**config.mk**
```make
export PLATFORM = ihp-sg13g2
export DESIGN_NAME = cache_controller
export DESIGN_NICKNAME = d
export VERILOG_FILES = /design/src/rtl/cache_controller.sv
export SDC_FILE = /design/constraint.sdc
export NUM_CORES = 1
export LEC_CHECK = 0
export ABC_AREA = 1
export BUFFER_PORTS_ARGS = -buffer_cell sg13g2_buf_1
export CORE_MARGIN = 30
export CORE_UTILIZATION = 37
export CTS_CLUSTER_SIZE = 8
export DETAILED_ROUTE_END_ITERATION = 16
export PLACE_DENSITY = 0.58
export SLEW_MARGIN = 20
export SYNTH_ARGS = -nofsm -noshare
export SYNTH_HDL_FRONTEND = slang
export SYNTH_SLANG_ARGS = --single-unit
```
**constraint.sdc**
```tcl
create_clock -name clk -period 1.6 [get_ports clk]
set_clock_uncertainty 0.15 [all_clocks]
set_input_delay 0.32 -clock clk [delete_from_list [all_inputs] [get_ports clk]]
set_output_delay 0.32 -clock clk [all_outputs]
set_load 0.1 [all_outputs]
```
**src/rtl/cache_controller.sv**
```systemverilog
// cache_controller: sequences one CPU load/store at a time between the CPU port, a direct-mapped
// 4-column write-through cache datapath (1-cycle read latency) and a word-wide backing memory.
//   - read hit : data straight from the cache in the lookup cycle
//   - read miss: refill the whole line from memory into a buffer, commit it to the cache, answer
//   - store    : write-through to memory; the cache is updated only on a hit (no write-allocate)
// Ports:
//   clk, rst                      single clock, synchronous active-high reset
//   cpu_*                         request/handshake side (cpu_done is a one-cycle pulse)
//   cache_*                       cache arrays: address, write word/enable, read word and hit flag
//   mem_*                         backing memory: enable/write/address/data, mem_ready per word
// Optional feature macro: CACHE_STATS_EN adds 32-bit hit_count / miss_count outputs.
module cache_controller #(
    parameter int unsigned LINE_IX_BITWIDTH = 8
) (
    input  logic        clk,
    input  logic        rst,
    input  logic        cpu_enable,
    input  logic        cpu_write_enable,
    input  logic [31:0] cpu_address,
    input  logic [31:0] cpu_data_in,
    output logic [31:0] cpu_data_out,
    output logic        cpu_done,
    output logic [31:0] cache_address,
    output logic [31:0] cache_data_in,
    output logic        cache_write_enable,
    input  logic [31:0] cache_data_out,
    input  logic        cache_data_out_valid,
    output logic        mem_enable,
    output logic        mem_write,
    output logic [31:0] mem_address,
    output logic [31:0] mem_data_out,
    input  logic [31:0] mem_data_in,
    input  logic        mem_ready
`ifdef CACHE_STATS_EN
    ,
    output logic [31:0] hit_count,
    output logic [31:0] miss_count
`endif
);

    localparam int unsigned TagLsb = LINE_IX_BITWIDTH + 4;

    typedef enum logic [2:0] {
        StIdle,
        StLookup,
        StWriteMem,
        StRefill,
        StCommit,
        StDone
    } state_e;

    state_e      state_q, state_d;
    logic [31:2] waddr_q, waddr_d;     // latched word address; byte offset is never needed
    logic [31:0] data_q, data_d;
    logic        write_q, write_d;
    logic [1:0]  cnt_q, cnt_d;
    logic [31:0] buf_q [4];
    logic [31:0] buf_d [4];
    logic [31:0] result_q, result_d;
    logic [31:0] hit_q, hit_d;
    logic [31:0] miss_q, miss_d;
    logic [31:0] line_word_addr;

    // Same tag and line as the request, column taken from the word counter.
    assign line_word_addr = {waddr_q[31:TagLsb], waddr_q[TagLsb-1:4], cnt_q, 2'b00};

    always_comb begin
        state_d            = state_q;
        waddr_d            = waddr_q;
        data_d             = data_q;
        write_d            = write_q;
        cnt_d              = cnt_q;
        buf_d              = buf_q;
        result_d           = result_q;
        hit_d              = hit_q;
        miss_d             = miss_q;
        cpu_done           = 1'b0;
        cpu_data_out       = result_q;
        cache_address      = {waddr_q, 2'b00};
        cache_data_in      = data_q;
        cache_write_enable = 1'b0;
        mem_enable         = 1'b0;
        mem_write          = 1'b0;
        mem_address        = {waddr_q, 2'b00};
        mem_data_out       = data_q;

        unique case (state_q)
            StIdle: begin
                // Present the live address so the cache read completes during lookup.
                cache_address = cpu_address;
                if (cpu_enable) begin
                    waddr_d = cpu_address[31:2];
                    data_d  = cpu_data_in;
                    write_d = cpu_write_enable;
                    state_d = StLookup;
                end
            end
            StLookup: begin
                if (cache_data_out_valid) hit_d = hit_q + 32'd1;
                else                      miss_d = miss_q + 32'd1;
                if (write_q) begin
                    cache_write_enable = cache_data_out_valid;
                    state_d            = StWriteMem;
                end else if (cache_data_out_valid) begin
                    cpu_done     = 1'b1;
                    cpu_data_out = cache_data_out;
                    result_d     = cache_data_out;
                    state_d      = StIdle;
                end else begin
                    cnt_d   = 2'd0;
                    state_d = StRefill;
                end
            end
            StWriteMem: begin
                mem_enable = 1'b1;
                mem_write  = 1'b1;
                if (mem_ready) begin
                    cpu_done = 1'b1;
                    state_d  = StIdle;
                end
            end
            StRefill: begin
                mem_enable  = 1'b1;
                mem_address = line_word_addr;
                if (mem_ready) begin
                    buf_d[cnt_q] = mem_data_in;
                    cnt_d        = cnt_q + 2'd1;
                    if (cnt_q == 2'd3) state_d = StCommit;
                end
            end
            StCommit: begin
                cache_address      = line_word_addr;
                cache_write_enable = 1'b1;
                cache_data_in      = buf_q[cnt_q];
                cnt_d              = cnt_q + 2'd1;
                if (cnt_q == 2'd3) state_d = StDone;
            end
            StDone: begin
                cpu_done     = 1'b1;
                cpu_data_out = buf_q[waddr_q[3:2]];
                result_d     = buf_q[waddr_q[3:2]];
                state_d      = StIdle;
            end
            default: state_d = StIdle;
        endcase
    end

    always_ff @(posedge clk) begin
        if (rst) begin
            state_q  <= StIdle;
            waddr_q  <= '0;
            data_q   <= '0;
            write_q  <= 1'b0;
            cnt_q    <= 2'd0;
            buf_q    <= '{default: '0};
            result_q <= '0;
            hit_q    <= '0;
            miss_q   <= '0;
        end else begin
            state_q  <= state_d;
            waddr_q  <= waddr_d;
            data_q   <= data_d;
            write_q  <= write_d;
            cnt_q    <= cnt_d;
            buf_q    <= buf_d;
            result_q <= result_d;
            hit_q    <= hit_d;
            miss_q   <= miss_d;
        end
    end

`ifdef CACHE_STATS_EN
    assign hit_count  = hit_q;
    assign miss_count = miss_q;
`endif

endmodule

```
Word level (Yosys, flattened, before mapping):

Cells that the tools add are included.

* eq/ne operators: 13
* multiplexer cells: 35
* $lt $le $gt $ge: 3
* bitwise gates (word level): 2
* $add $sub $neg: 1
* reductions and logical operators: 8

Operators by type and width (number)
* 32-bit 2-to-1 mux: 8
* 32-bit binary-select mux with 2-bit select: 2
* 128-bit bitwise mux: 1
* 32-bit one-hot mux with 2 select lines: 2
* 32-bit demux with 2-bit select: 1
* 3-bit 2-to-1 mux: 5
* 3-bit one-hot mux with 5 select lines: 1
* 2-bit inequality test, second input constant: 7
* 2-bit 2-to-1 mux: 5
* 3-bit by 2-bit == test with 1-bit output, second input constant: 2
* 3-bit == test, second input constant: 2
* 3-bit >= comparator, second input constant: 2
* 1-bit 2-to-1 mux: 6
* 2-bit NOT with 3-bit output: 2
* 2-bit one-hot mux with 3 select lines: 1
* 5-bit AND reduction: 1
* 4-bit 2-to-1 mux: 1
* 2-bit AND reduction: 2
* 4-bit AND reduction: 1
* 3-bit by 1-bit == test with 1-bit output, second input constant: 1
* 3-bit logical NOT: 1
* 3-bit by 1-bit < comparator with 1-bit output, second input constant: 1
* 1-bit one-hot mux with 3 select lines: 1
* 3-bit nonzero test: 1
* other kinds (5): 5

* output and inout bits: 164
* logic and storage cells: 72
* input port bits: 134
* bits in registers: 228

Longest topological paths before layout:

Gate-level depths: netlist (run 1).

* depth in word-level cells: 6
* gate-level depth with buffers: 10
* mapped depth without buffers: 8

Least setup slack after synthesis (run 1):

No wires, ideal clock.

* path kind: flip-flop to output port
* start: reg state_q[1]
* end: out cpu_done
* data arrival time: 1803 ps
* path buffers: 1
* stages on the path, launching flop included: 6
* required time: 1130 ps
* path slack: -673 ps
* cell sequence: dfrbpq_1 buf_8 inv_1 nor3_1 nand2_1 nand2_1

* longest elaborated chain between the ends: 2
* elaborated cells on any way between the ends: 4
* classes of those cells: eq/ne (3); mux (1)

RTL lines
* from (decl): line 52 `state_e state_q, state_d;`
* from (signal assigned): line 150 `state_q <= StIdle;`
* from (signal assigned): line 160 `state_q <= state_d;`
* 3-bit == test, or another cell as far along: line 87 `unique case (state_q)`
* 1-bit one-hot mux with 3 select lines *: line 87
* to (decl): line 22 `output logic cpu_done,`

Every way passes the cells marked *; elsewhere a longest branch is shown, timed or not.

Worst setup path after layout (run 1):

* start: reg state_q[0]
* end: reg result_q[9]

* longest elaborated chain between the ends: 2
* elaborated cells on any way between the ends: 3
* classes of those cells: eq/ne (2); mux (1)

RTL lines
* 3-bit == test / 3-bit by 1-bit == test with 1-bit output (equally long branches): line 87
* 32-bit one-hot mux with 2 select lines *
* to (signal assigned): line 166 `result_q <= result_d;`
* to (decl): line 59 `logic [31:0] result_q, result_d;`

Marked as above.
A chain may end at the register's enable or synchronous reset.

==> results.sh, run 1 <==
export IMPL_outcome="finished with violations"
export IMPL_violations="negative setup slack"
export IMPL_totalPowerFinal_mw=31.8
export IMPL_clock_sinks=228
export IMPL_power_internal_mw=18.9
export IMPL_grt_use_total=0.0904
export IMPL_cts_htree_levels=3
export IMPL_routed_length_on_metal4_um=1840
export IMPL_grt_first_pass_wirelength_um=101000
export IMPL_synthesis_instances=1667
export IMPL_port_buffer_count=295
export IMPL_max_freq_mhz=520
export IMPL_hold_path_class="primary input to flip-flop"
export IMPL_drt_metal2_wl_um=32400
export IMPL_antenna_found_initial=0
export IMPL_rows=66
export IMPL_switching_share=0.407
export IMPL_power_sequential_fraction=0.291
export IMPL_final_net_count=2584
export IMPL_final_common_cell="buf_1"
export IMPL_critical_path_startpoint_type="flip-flop"
export IMPL_insertedDiodeCount=0
export IMPL_placed_area_mm2=0.0301
export IMPL_timing_hold_worst_endpoint="mem_data_out[7]$_SDFFE_PP0P_"
export IMPL_multi_input_comb_area_mm2=0.00973
export IMPL_routed_wire_length_per_instance_um=28.1
export IMPL_layout_min_cycle_time_ns=1.92
export IMPL_power_net_switching_mw=13.0
export IMPL_syn_area_cell_um2=14.1
export IMPL_required_ns=1.62
export IMPL_setup_worst_path_class="flip-flop to flip-flop"
export IMPL_rr_startpoint="state_q[0]$_SDFFE_PP0P_"
export IMPL_max_cap_violations=0
export IMPL_clock_latency_ns=0.30
export IMPL_pin_count=298
export IMPL_ff2ff_setup_slack_ns=-0.32
export IMPL_worst_path_max_fanout=6
export IMPL_hold_ws_ns=0.0739
export IMPL_power_clock_fraction=0.160
export IMPL_start_util=0.375
export IMPL_mostFrequentLayoutCells="buf_1 (376), inv_1 (229), tiehi (228)"
export IMPL_route_detailed_drc=0
export IMPL_worst_setup_path_startpoint="state_q[0]$_SDFFE_PP0P_"
export IMPL_gpl_final_weighted_congestion=0.592
export IMPL_worstMarginPinSlew_ns=0.471
export IMPL_finalSetupViolCount=107
export IMPL_synthToLayoutAreaGrowth_pct=49.3
export IMPL_min_delay_path_depth=3
export IMPL_worst_setup_hold_path_clk_slew_ns=0.03
export IMPL_r2r_worst_path_cells=21
export IMPL_maxSlewViolCount=0
export IMPL_floorplan_die_width_um=312
export IMPL_detailroute_wirelength_metal3_um=34700
export IMPL_gr_total_overflow=0
export IMPL_finalWirelength_um=69000
export IMPL_final_area_mm2=0.0352
export IMPL_setup_repair_after_global_routing_missed_its_margin="true"
export IMPL_cts_buffers=38
export IMPL_layoutNonFillerInstCount=2452
export IMPL_report_final_hold_viol_count=0
export IMPL_grt_max_degree=9
export IMPL_cts_hold_fix_buffers=0
export IMPL_vias_in_the_first_global_route=13856
export IMPL_dp_slack_ns=-0.124
export IMPL_fillCellCount=3474
export IMPL_post_place_cells=2309
export IMPL_detail_route_first_pass_iterations=4
export IMPL_hp_start="cpu_data_in[7]"
export IMPL_fp_coreArea_mm2=0.0629
export IMPL_fp_dieArea_mm2=0.0975
export IMPL_irDropWorstVdd_uv=19700
export IMPL_final_critical_path_setup_slack_ns=-0.325
export IMPL_power_density_mw_per_mm2=905
export IMPL_syn_std_cell_area_mm2=0.0236
export IMPL_yosysUniqueCellTypes=26
export IMPL_worstSetupEndpointType="flip-flop"
export IMPL_floorplan_tapcells=0
export IMPL_share_comb_of_total_power=0.549
export IMPL_postRouteAntennaNets=0
export IMPL_max_slew_margin=0.812
export IMPL_cp_data_arrival_time_ns=1.95
export IMPL_rr_endpoint="result_q[9]$_SDFF_PP0_"
export IMPL_drt_initial_drc_count=668
export IMPL_postSynthRegisterBits=228
export IMPL_die_height_um=312
export IMPL_top_layer_used="Metal5"
export IMPL_post_drt_via_cell_ratio=5.42
export IMPL_ctsLongestPathBuffers=3
export IMPL_leakage_nw=2020
export IMPL_dr_total_vias=13295
export IMPL_final_period_utilization=1.20
export IMPL_seq_area_frac_synth=0.474
export IMPL_layout_drive_gt1_share=0.239
export IMPL_synthesis_yosys_warnings=1
export IMPL_cts_tree="done"
export IMPL_cts_root_buf="buf_8"
export IMPL_register_area_mm2=0.0112
export IMPL_fanout_violations=0
export IMPL_dpl_hpwl_um=53600
==> how the worst max path moves through the flow <==
| stage | endpoint | cells after the start |
|---|---|---|
| finish | result_q[9]$_SDFF_PP0_ | 21 |
| global route | result_q[9]$_SDFF_PP0_ | 21 |
| CTS | cpu_data_out[28] | 10 |
| detailed placement | cpu_data_out[1] | 9 |
| global placement | cpu_data_out[9] | 9 |
| floorplan | cache_address[13] | 7 |
==> cell type report <==
type,count,area share
Sequential cell,228,0.318
Clock buffer,41,0.0473
Inverter,254,0.0426
Clock inverter,1,0.000310
Multi-Input combinational cell,1023,0.277
Timing Repair Buffer,675,0.267
Tie cell,230,0.0475
==> logic make-up after synthesis <==
| group | after synthesis | share of synthesized area |
|---|---|---|
| other cells | 2 | 0.000616 |
| buf+inv | 414 | 0.149 |
| compound gates | 563 | 0.222 |
| flops | 228 | 0.474 |
| simple gates | 460 | 0.154 |
==> Yosys cell counts <==
cell      count  area share
inv_4         1     0.00046
tielo         1     0.00031
buf_4        30       0.018
buf_16        9       0.017
nand2b_1     28       0.011
inv_2         4      0.0012
o21ai_1     211       0.081
nand3_1      84       0.032
nor2b_1       5      0.0019
nor2_1       90       0.028
a21oi_1     293        0.11
dfrbpq_1    228        0.47
nand2b_2      1     0.00062
nor3_1        6      0.0023
nand2_2       6      0.0028
nand2_1     235       0.072
inv_1       247       0.057
buf_1        68       0.021
buf_8        19       0.019
inv_8         2      0.0015
nor3_2        2      0.0014
a221oi_1      5      0.0031
nor2_2        3      0.0014
buf_2        34       0.013
a22oi_1      54       0.025
tiehi         1     0.00031
==> power groups by stage <==
stage | clock network (mW) | registers [mW] | logic (mW)
floorplan | 0 | 10.0 | 8.60
global route | 5.38 | 9.33 | 18.2
global placement | 0 | 9.26 | 14.4
finish | 5.10 | 9.26 | 17.5
detailed placement | 0 | 9.28 | 14.5
CTS | 5.16 | 9.26 | 16.9
==> flip-flops by register name (all words and copies together), names as in the netlist <==
signal	count
waddr_q	30
cnt_q	2
write_q	1
buf_q	128
state_q	3
mem_data_out	32
result_q	32
==> through the flow <==
stage,util,TNS (ns)
2_1_floorplan,-,-9.13
3_3_place_gp,0.479,-1.12
3_5_place_dp,0.479,-2.08
4_1_cts,0.550,-23.58
5_1_grt,0.559,-37.34
6_report,0.559,-22.45
==> per-layer routing <==
metal,vias to the layer above,GRT usage
Metal5,-,0
Metal4,4,0.00109
Metal3,343,0.167
Metal2,6007,0.196
Metal1,6941,-
==> what timing repair did <==
item,in CTS,in global routing
setup buffers,124,58
gates resized for setup,266,114
pin swaps,64,63
endpoints found under the hold margin,0,0
setup endpoints to repair,100,155
==> critical path, stage by stage (launching register included) <==
cell and delay, ns:
dfrbpq_2 0.21, inv_4 0.04, buf_8 0.07, nor2_2 0.10, nand2_2 0.09, buf_8 0.11, buf_16 0.09, buf_16 0.07
nand2_2 0.03, o21ai_1 0.05, nor2_1 0.08, buf_1 0.08, buf_1 0.06, buf_1 0.07, buf_1 0.07, buf_1 0.06
buf_1 0.07, buf_1 0.07, buf_1 0.07, buf_1 0.06, buf_1 0.06, nor2_1 0.03
(Power assumes the default switching activity.)
==> inputs of run 2 (changes only) <==
--- a/config.mk
+++ b/config.mk
@@ -11,7 +11,7 @@
 export CORE_UTILIZATION = 37
 export CTS_CLUSTER_SIZE = 8
 export DETAILED_ROUTE_END_ITERATION = 16
-export PLACE_DENSITY = 0.58
+export PLACE_DENSITY_LB_ADDON = 0.1
 export SLEW_MARGIN = 20
 export SYNTH_ARGS = -nofsm -noshare
 export SYNTH_HDL_FRONTEND = slang
==> constraint.sdc (replaced) <==
create_clock -name clk -period 2.45 [get_ports clk]
set_clock_uncertainty 0.15 [all_clocks]
set_input_delay 0.49 -clock clk [delete_from_list [all_inputs] [get_ports clk]]
set_output_delay 0.49 -clock clk [all_outputs]
set_load 0.1 [all_outputs]
==> results.sh, run 2 (synthesis results as in run 1) <==
export IMPL_outcome="completed"
export IMPL_grt_first_pass_wirelength_um=92600
export IMPL_clock_sinks=228
export IMPL_largest_register_ffs=128
export IMPL_finalWirelength_um=63800
export IMPL_finalSetupViolCount=0
export IMPL_insertedDiodeCount=0
export IMPL_critical_path_startpoint_type="flip-flop"
export IMPL_layoutNonFillerInstCount=2268
export IMPL_dp_slack_ns=0.222
export IMPL_grt_use_total=0.0838
export IMPL_final_critical_path_setup_slack_ns=0.116
export IMPL_cp_data_arrival_time_ns=1.69
export IMPL_fin_setup_tns_ns=0
export IMPL_maxSlewViolCount=0
export IMPL_totalPowerFinal_mw=17.3
export IMPL_hold_ws_ns=0.145
export IMPL_ctsLongestPathBuffers=3
export IMPL_ff2ff_setup_slack_ns=0.63
export IMPL_drt_initial_drc_count=520
export IMPL_worst_setup_hold_path_clk_slew_ns=0.03
export IMPL_fp_coreArea_mm2=0.0629
export IMPL_worstSetupEndpointType="output port"
export IMPL_postRouteAntennaNets=0
export IMPL_fillCellCount=3921
export IMPL_cts_htree_levels=3
export IMPL_dpl_hpwl_um=53000
export IMPL_power_net_switching_mw=7.60
export IMPL_worst_setup_path_startpoint="cnt_q[1]$_SDFFE_PP0P_"
export IMPL_dr_total_vias=12100
export IMPL_final_net_count=2400
export IMPL_cts_tree="done"
export IMPL_max_freq_mhz=428
export IMPL_final_period_utilization=0.953
export IMPL_setup_repair_after_global_routing_missed_its_margin="false"
export IMPL_floorplan_tapcells=0
export IMPL_die_height_um=312
export IMPL_cts_buffers=38
export IMPL_gpl_final_weighted_congestion=0.597
export IMPL_final_core_utilization=0.469
export IMPL_fanout_violations=0
export IMPL_layout_min_cycle_time_ns=2.33
export IMPL_irDropWorstVdd_uv=13000
export IMPL_worst_path_max_fanout=8
export IMPL_report_final_hold_viol_count=0
export IMPL_layout_drive_gt1_share=0.0802
export IMPL_grt_max_degree=9
export IMPL_max_slew_margin=0.801
export IMPL_cts_hold_fix_buffers=0
export IMPL_gr_total_overflow=0
export IMPL_rows=66
export IMPL_power_sequential_fraction=0.347
export IMPL_final_area_mm2=0.0295
export IMPL_routed_wire_length_per_instance_um=28.1
export IMPL_power_density_mw_per_mm2=587
export IMPL_cts_root_buf="buf_8"
export IMPL_worstMarginPinSlew_ns=0.498
export IMPL_pin_count=298
export IMPL_post_place_cells=2224
export IMPL_post_drt_via_cell_ratio=5.34
export IMPL_antenna_found_initial=0
export IMPL_hp_start="mem_data_out[9]$_SDFFE_PP0P_"
export IMPL_floorplan_die_width_um=312
export IMPL_placed_area_mm2=0.0277
export IMPL_max_flop_register="buf_q"
export IMPL_leakage_nw=2220
export IMPL_port_buffer_count=295
export IMPL_synthToLayoutAreaGrowth_pct=25.2
export IMPL_share_comb_of_total_power=0.460
export IMPL_detail_route_first_pass_iterations=4
export IMPL_route_detailed_drc=0
export IMPL_fp_dieArea_mm2=0.0975
export IMPL_hold_path_class="flip-flop to flip-flop"
export IMPL_switching_share=0.439
export IMPL_mostFrequentLayoutCells="buf_1 (375), a21oi_1 (293), inv_1 (246)"
export IMPL_required_ns=1.81
export IMPL_clock_latency_ns=0.30
export IMPL_power_internal_mw=9.70
export IMPL_max_cap_violations=0
export IMPL_setup_worst_path_class="flip-flop to output port"
export IMPL_power_clock_fraction=0.193
export IMPL_rr_startpoint="cnt_q[1]$_SDFFE_PP0P_"
export IMPL_vias_in_the_first_global_route=12599
export IMPL_final_common_cell="buf_1"
export IMPL_start_util=0.375
[run 2: cell count changes in the layout (fill, tap and decap cells not counted), moves of 11 or more]
cell	delta
nor2_2	-48
buf_4	-20
nand2_2	-62
a21oi_2	-76
a21oi_1	+76
inv_2	-11
buf_2	-24
nand2_1	+62
inv_1	+17
nor2_1	+48
buf_16	-43
buf_8	-96
[run 2: critical path, cell delays in order (launching register included)]
cell,delay (ns)
dfrbpq_1,0.22
buf_1,0.17
nor2_2,0.14
buf_1,0.25
a22oi_1,0.13
a21oi_1,0.22
nand2b_1,0.14
buf_8,0.12
[run 2: metal layers]
metal / wire length [um] / part of all wire / vias up / track usage
Metal2: 27800 / 0.44 / 5392 / 0.168
Metal3: 35000 / 0.55 / 159 / 0.166
Metal1: - / - / 6549 / -
Metal4: 989 / 0.015 / 0 / 0.000609
Metal5: 0 / 0 / - / 0
[run 2: cell type report]
class,instances,area (um^2),share of cell area
Timing Repair Buffer,491,4670,0.159
Clock inverter,1,10.9,0.000369
Multi-Input combinational cell,1023,8860,0.301
Sequential cell,228,11200,0.379
Clock buffer,41,1660,0.0564
Inverter,254,1420,0.0483
Tie cell,230,1670,0.0566
[run 2: worst paths after layout]
path	cells past startpoint	endpoint
hold / removal	2	mem_data_out[9]$_SDFFE_PP0P_
hold reg to reg	2	mem_data_out[9]$_SDFFE_PP0P_
setup reg to reg	9	buf_q[84]$_SDFFE_PP0P_
setup / recovery	7	cache_data_in[22]
[run 2: what timing repair did]
action | CTS | global route
setup buffers | 0 | 2
resized for setup | 0 | 16
endpoints found under the setup margin | 3 | 45
[run 2: power by group through the flow]
stage	Clock (mW)	Combinational [mW]	Sequential, mW
CTS	3.39	8.01	6.01
global placement	0	7.98	6.04
floorplan	0	5.46	6.54
detailed placement	0	8.00	6.05
finish	3.34	7.95	6.01
global route	3.53	8.43	6.05
==> inputs of run 3 (changes only) <==
==> constraint.sdc (replaced) <==
create_clock -name clk -period 2.45 [get_ports clk]
set_clock_uncertainty 0.15 [all_clocks]
set_input_delay 0.49 -clock clk [delete_from_list [all_inputs] [get_ports clk]]
set_output_delay 0.49 -clock clk [all_outputs]
set_load 0.02 [all_outputs]
==> results.sh, run 3 (synthesis results as in run 1) <==
export IMPL_clock_sinks=228
export IMPL_cts_htree_levels=3
export IMPL_gpl_final_weighted_congestion=0.593
export IMPL_grt_first_pass_wirelength_um=93800
export IMPL_vias_in_the_first_global_route=12875
export IMPL_max_freq_mhz=437
export IMPL_postRouteAntennaNets=0
export IMPL_layout_drive_gt1_share=0.0421
export IMPL_required_ns=1.81
export IMPL_fp_coreArea_mm2=0.0629
export IMPL_antenna_found_initial=0
export IMPL_clock_latency_ns=0.29
export IMPL_max_flop_register="buf_q"
export IMPL_cp_data_arrival_time_ns=1.65
export IMPL_floorplan_die_width_um=312
export IMPL_pin_count=298
export IMPL_outcome="completed"
export IMPL_fin_setup_tns_ns=0
export IMPL_hold_ws_ns=0.142
export IMPL_multi_input_comb_area_mm2=0.00887
export IMPL_worst_setup_hold_path_clk_slew_ns=0.03
export IMPL_ff2ff_setup_slack_ns=0.60
export IMPL_finalWirelength_um=64900
export IMPL_cts_hold_fix_buffers=0
export IMPL_cts_tree="done"
export IMPL_irDropWorstVdd_uv=6110
export IMPL_synthToLayoutAreaGrowth_pct=21.4
export IMPL_worstMarginPinSlew_ns=0.269
export IMPL_finalSetupViolCount=0
export IMPL_setup_repair_after_global_routing_missed_its_margin="false"
export IMPL_detail_route_first_pass_iterations=5
export IMPL_cts_root_buf="buf_8"
export IMPL_worst_path_max_fanout=8
export IMPL_gr_total_overflow=0
export IMPL_largest_register_ffs=128
export IMPL_grt_max_degree=9
export IMPL_critical_path_startpoint_type="flip-flop"
export IMPL_port_buffer_count=295
export IMPL_dpl_hpwl_um=53200
export IMPL_register_area_mm2=0.0112
export IMPL_die_height_um=312
export IMPL_mostFrequentLayoutCells="buf_1 (474), a21oi_1 (292), inv_1 (246)"
export IMPL_layout_min_cycle_time_ns=2.29
export IMPL_start_util=0.375
export IMPL_fp_dieArea_mm2=0.0975
export IMPL_drt_initial_drc_count=511
export IMPL_fillCellCount=3984
export IMPL_power_density_mw_per_mm2=469
export IMPL_hold_path_class="flip-flop to flip-flop"
export IMPL_grt_use_total=0.0850
export IMPL_max_slew_margin=0.893
export IMPL_dr_total_vias=12264
export IMPL_maxSlewViolCount=0
export IMPL_final_common_cell="buf_1"
export IMPL_max_cap_violations=0
export IMPL_leakage_nw=2240
export IMPL_floorplan_tapcells=0
export IMPL_worstSetupEndpointType="output port"
export IMPL_route_detailed_drc=0
export IMPL_fanout_violations=0
export IMPL_post_drt_via_cell_ratio=5.38
export IMPL_insertedDiodeCount=0
export IMPL_cts_buffers=38
export IMPL_final_period_utilization=0.935
export IMPL_final_net_count=2412
export IMPL_routed_wire_length_per_instance_um=28.5
export IMPL_rows=66
export IMPL_ctsLongestPathBuffers=3
export IMPL_report_final_hold_viol_count=0
export IMPL_setup_worst_path_class="flip-flop to output port"
==> run 3: worst max-delay path, cell delays in order (launching register included) <==
cell and delay, ns:
dfrbpq_1 0.24, inv_2 0.09, nor2_1 0.21, nand2_2 0.20, buf_4 0.14, buf_2 0.11, nand2_1 0.04, o21ai_1 0.05
nor2_1 0.11, inv_1 0.05, buf_1 0.11
==> run 3: metrics by stage <==
stage	utilization	power [mW]	instances	setup WS, ns	instance area, um^2
after detailed placement	0.426	10.1	2233	0.204	26800
after global placement	0.426	10.1	2233	0.220	26800
after floorplan	-	8.69	1895	0.732	25200
final	0.455	13.4	2280	0.159	28600
after CTS	0.453	13.5	2275	0.0214	28500
after global routing	0.455	14.1	2280	0.00742	28600
==> run 3: what timing repair did <==
action | in CTS | in global routing
pin swaps | 0 | 3
setup endpoints to repair | 4 | 38
setup buffers | 0 | 5
resized for setup | 2 | 14
==> run 3: worst paths after layout <==
check | from | endpoint | cells past startpoint
worst min register to register | mem_data_out[25]$_SDFFE_PP0P_ | mem_data_out[25]$_SDFFE_PP0P_ | 2
worst min-delay path | mem_data_out[25]$_SDFFE_PP0P_ | mem_data_out[25]$_SDFFE_PP0P_ | 2
worst max-delay path | state_q[0]$_SDFFE_PP0P_ | cpu_data_out[22] | 10
worst max register to register | cnt_q[0]$_SDFFE_PP0P_ | buf_q[84]$_SDFFE_PP0P_ | 9
==> run 3: layer usage <==
layer	global-route usage	up-vias	share of wire	wire [um]
Metal5	0	-	0.00062	40
Metal1	-	6578	-	-
Metal4	0	2	0.017	1110
Metal3	0.169	169	0.55	35600
Metal2	0.170	5515	0.43	28200
==> run 3: area by class of cell <==
| cell class | instances | share of cell area |
|---|---|---|
| repair buffers | 503 | 0.132 |
| clock inverters | 1 | 0.000381 |
| inverters | 254 | 0.0497 |
| flip-flops and latches | 228 | 0.391 |
| clock buffers | 41 | 0.0582 |
| tie cells | 230 | 0.0584 |
| multi-input cells | 1023 | 0.310 |
==> run 3: where the power goes <==
part           switching (mW)  internal [mW]
clock network            1.19           2.17
logic                    2.84           1.20
registers               0.247           5.77
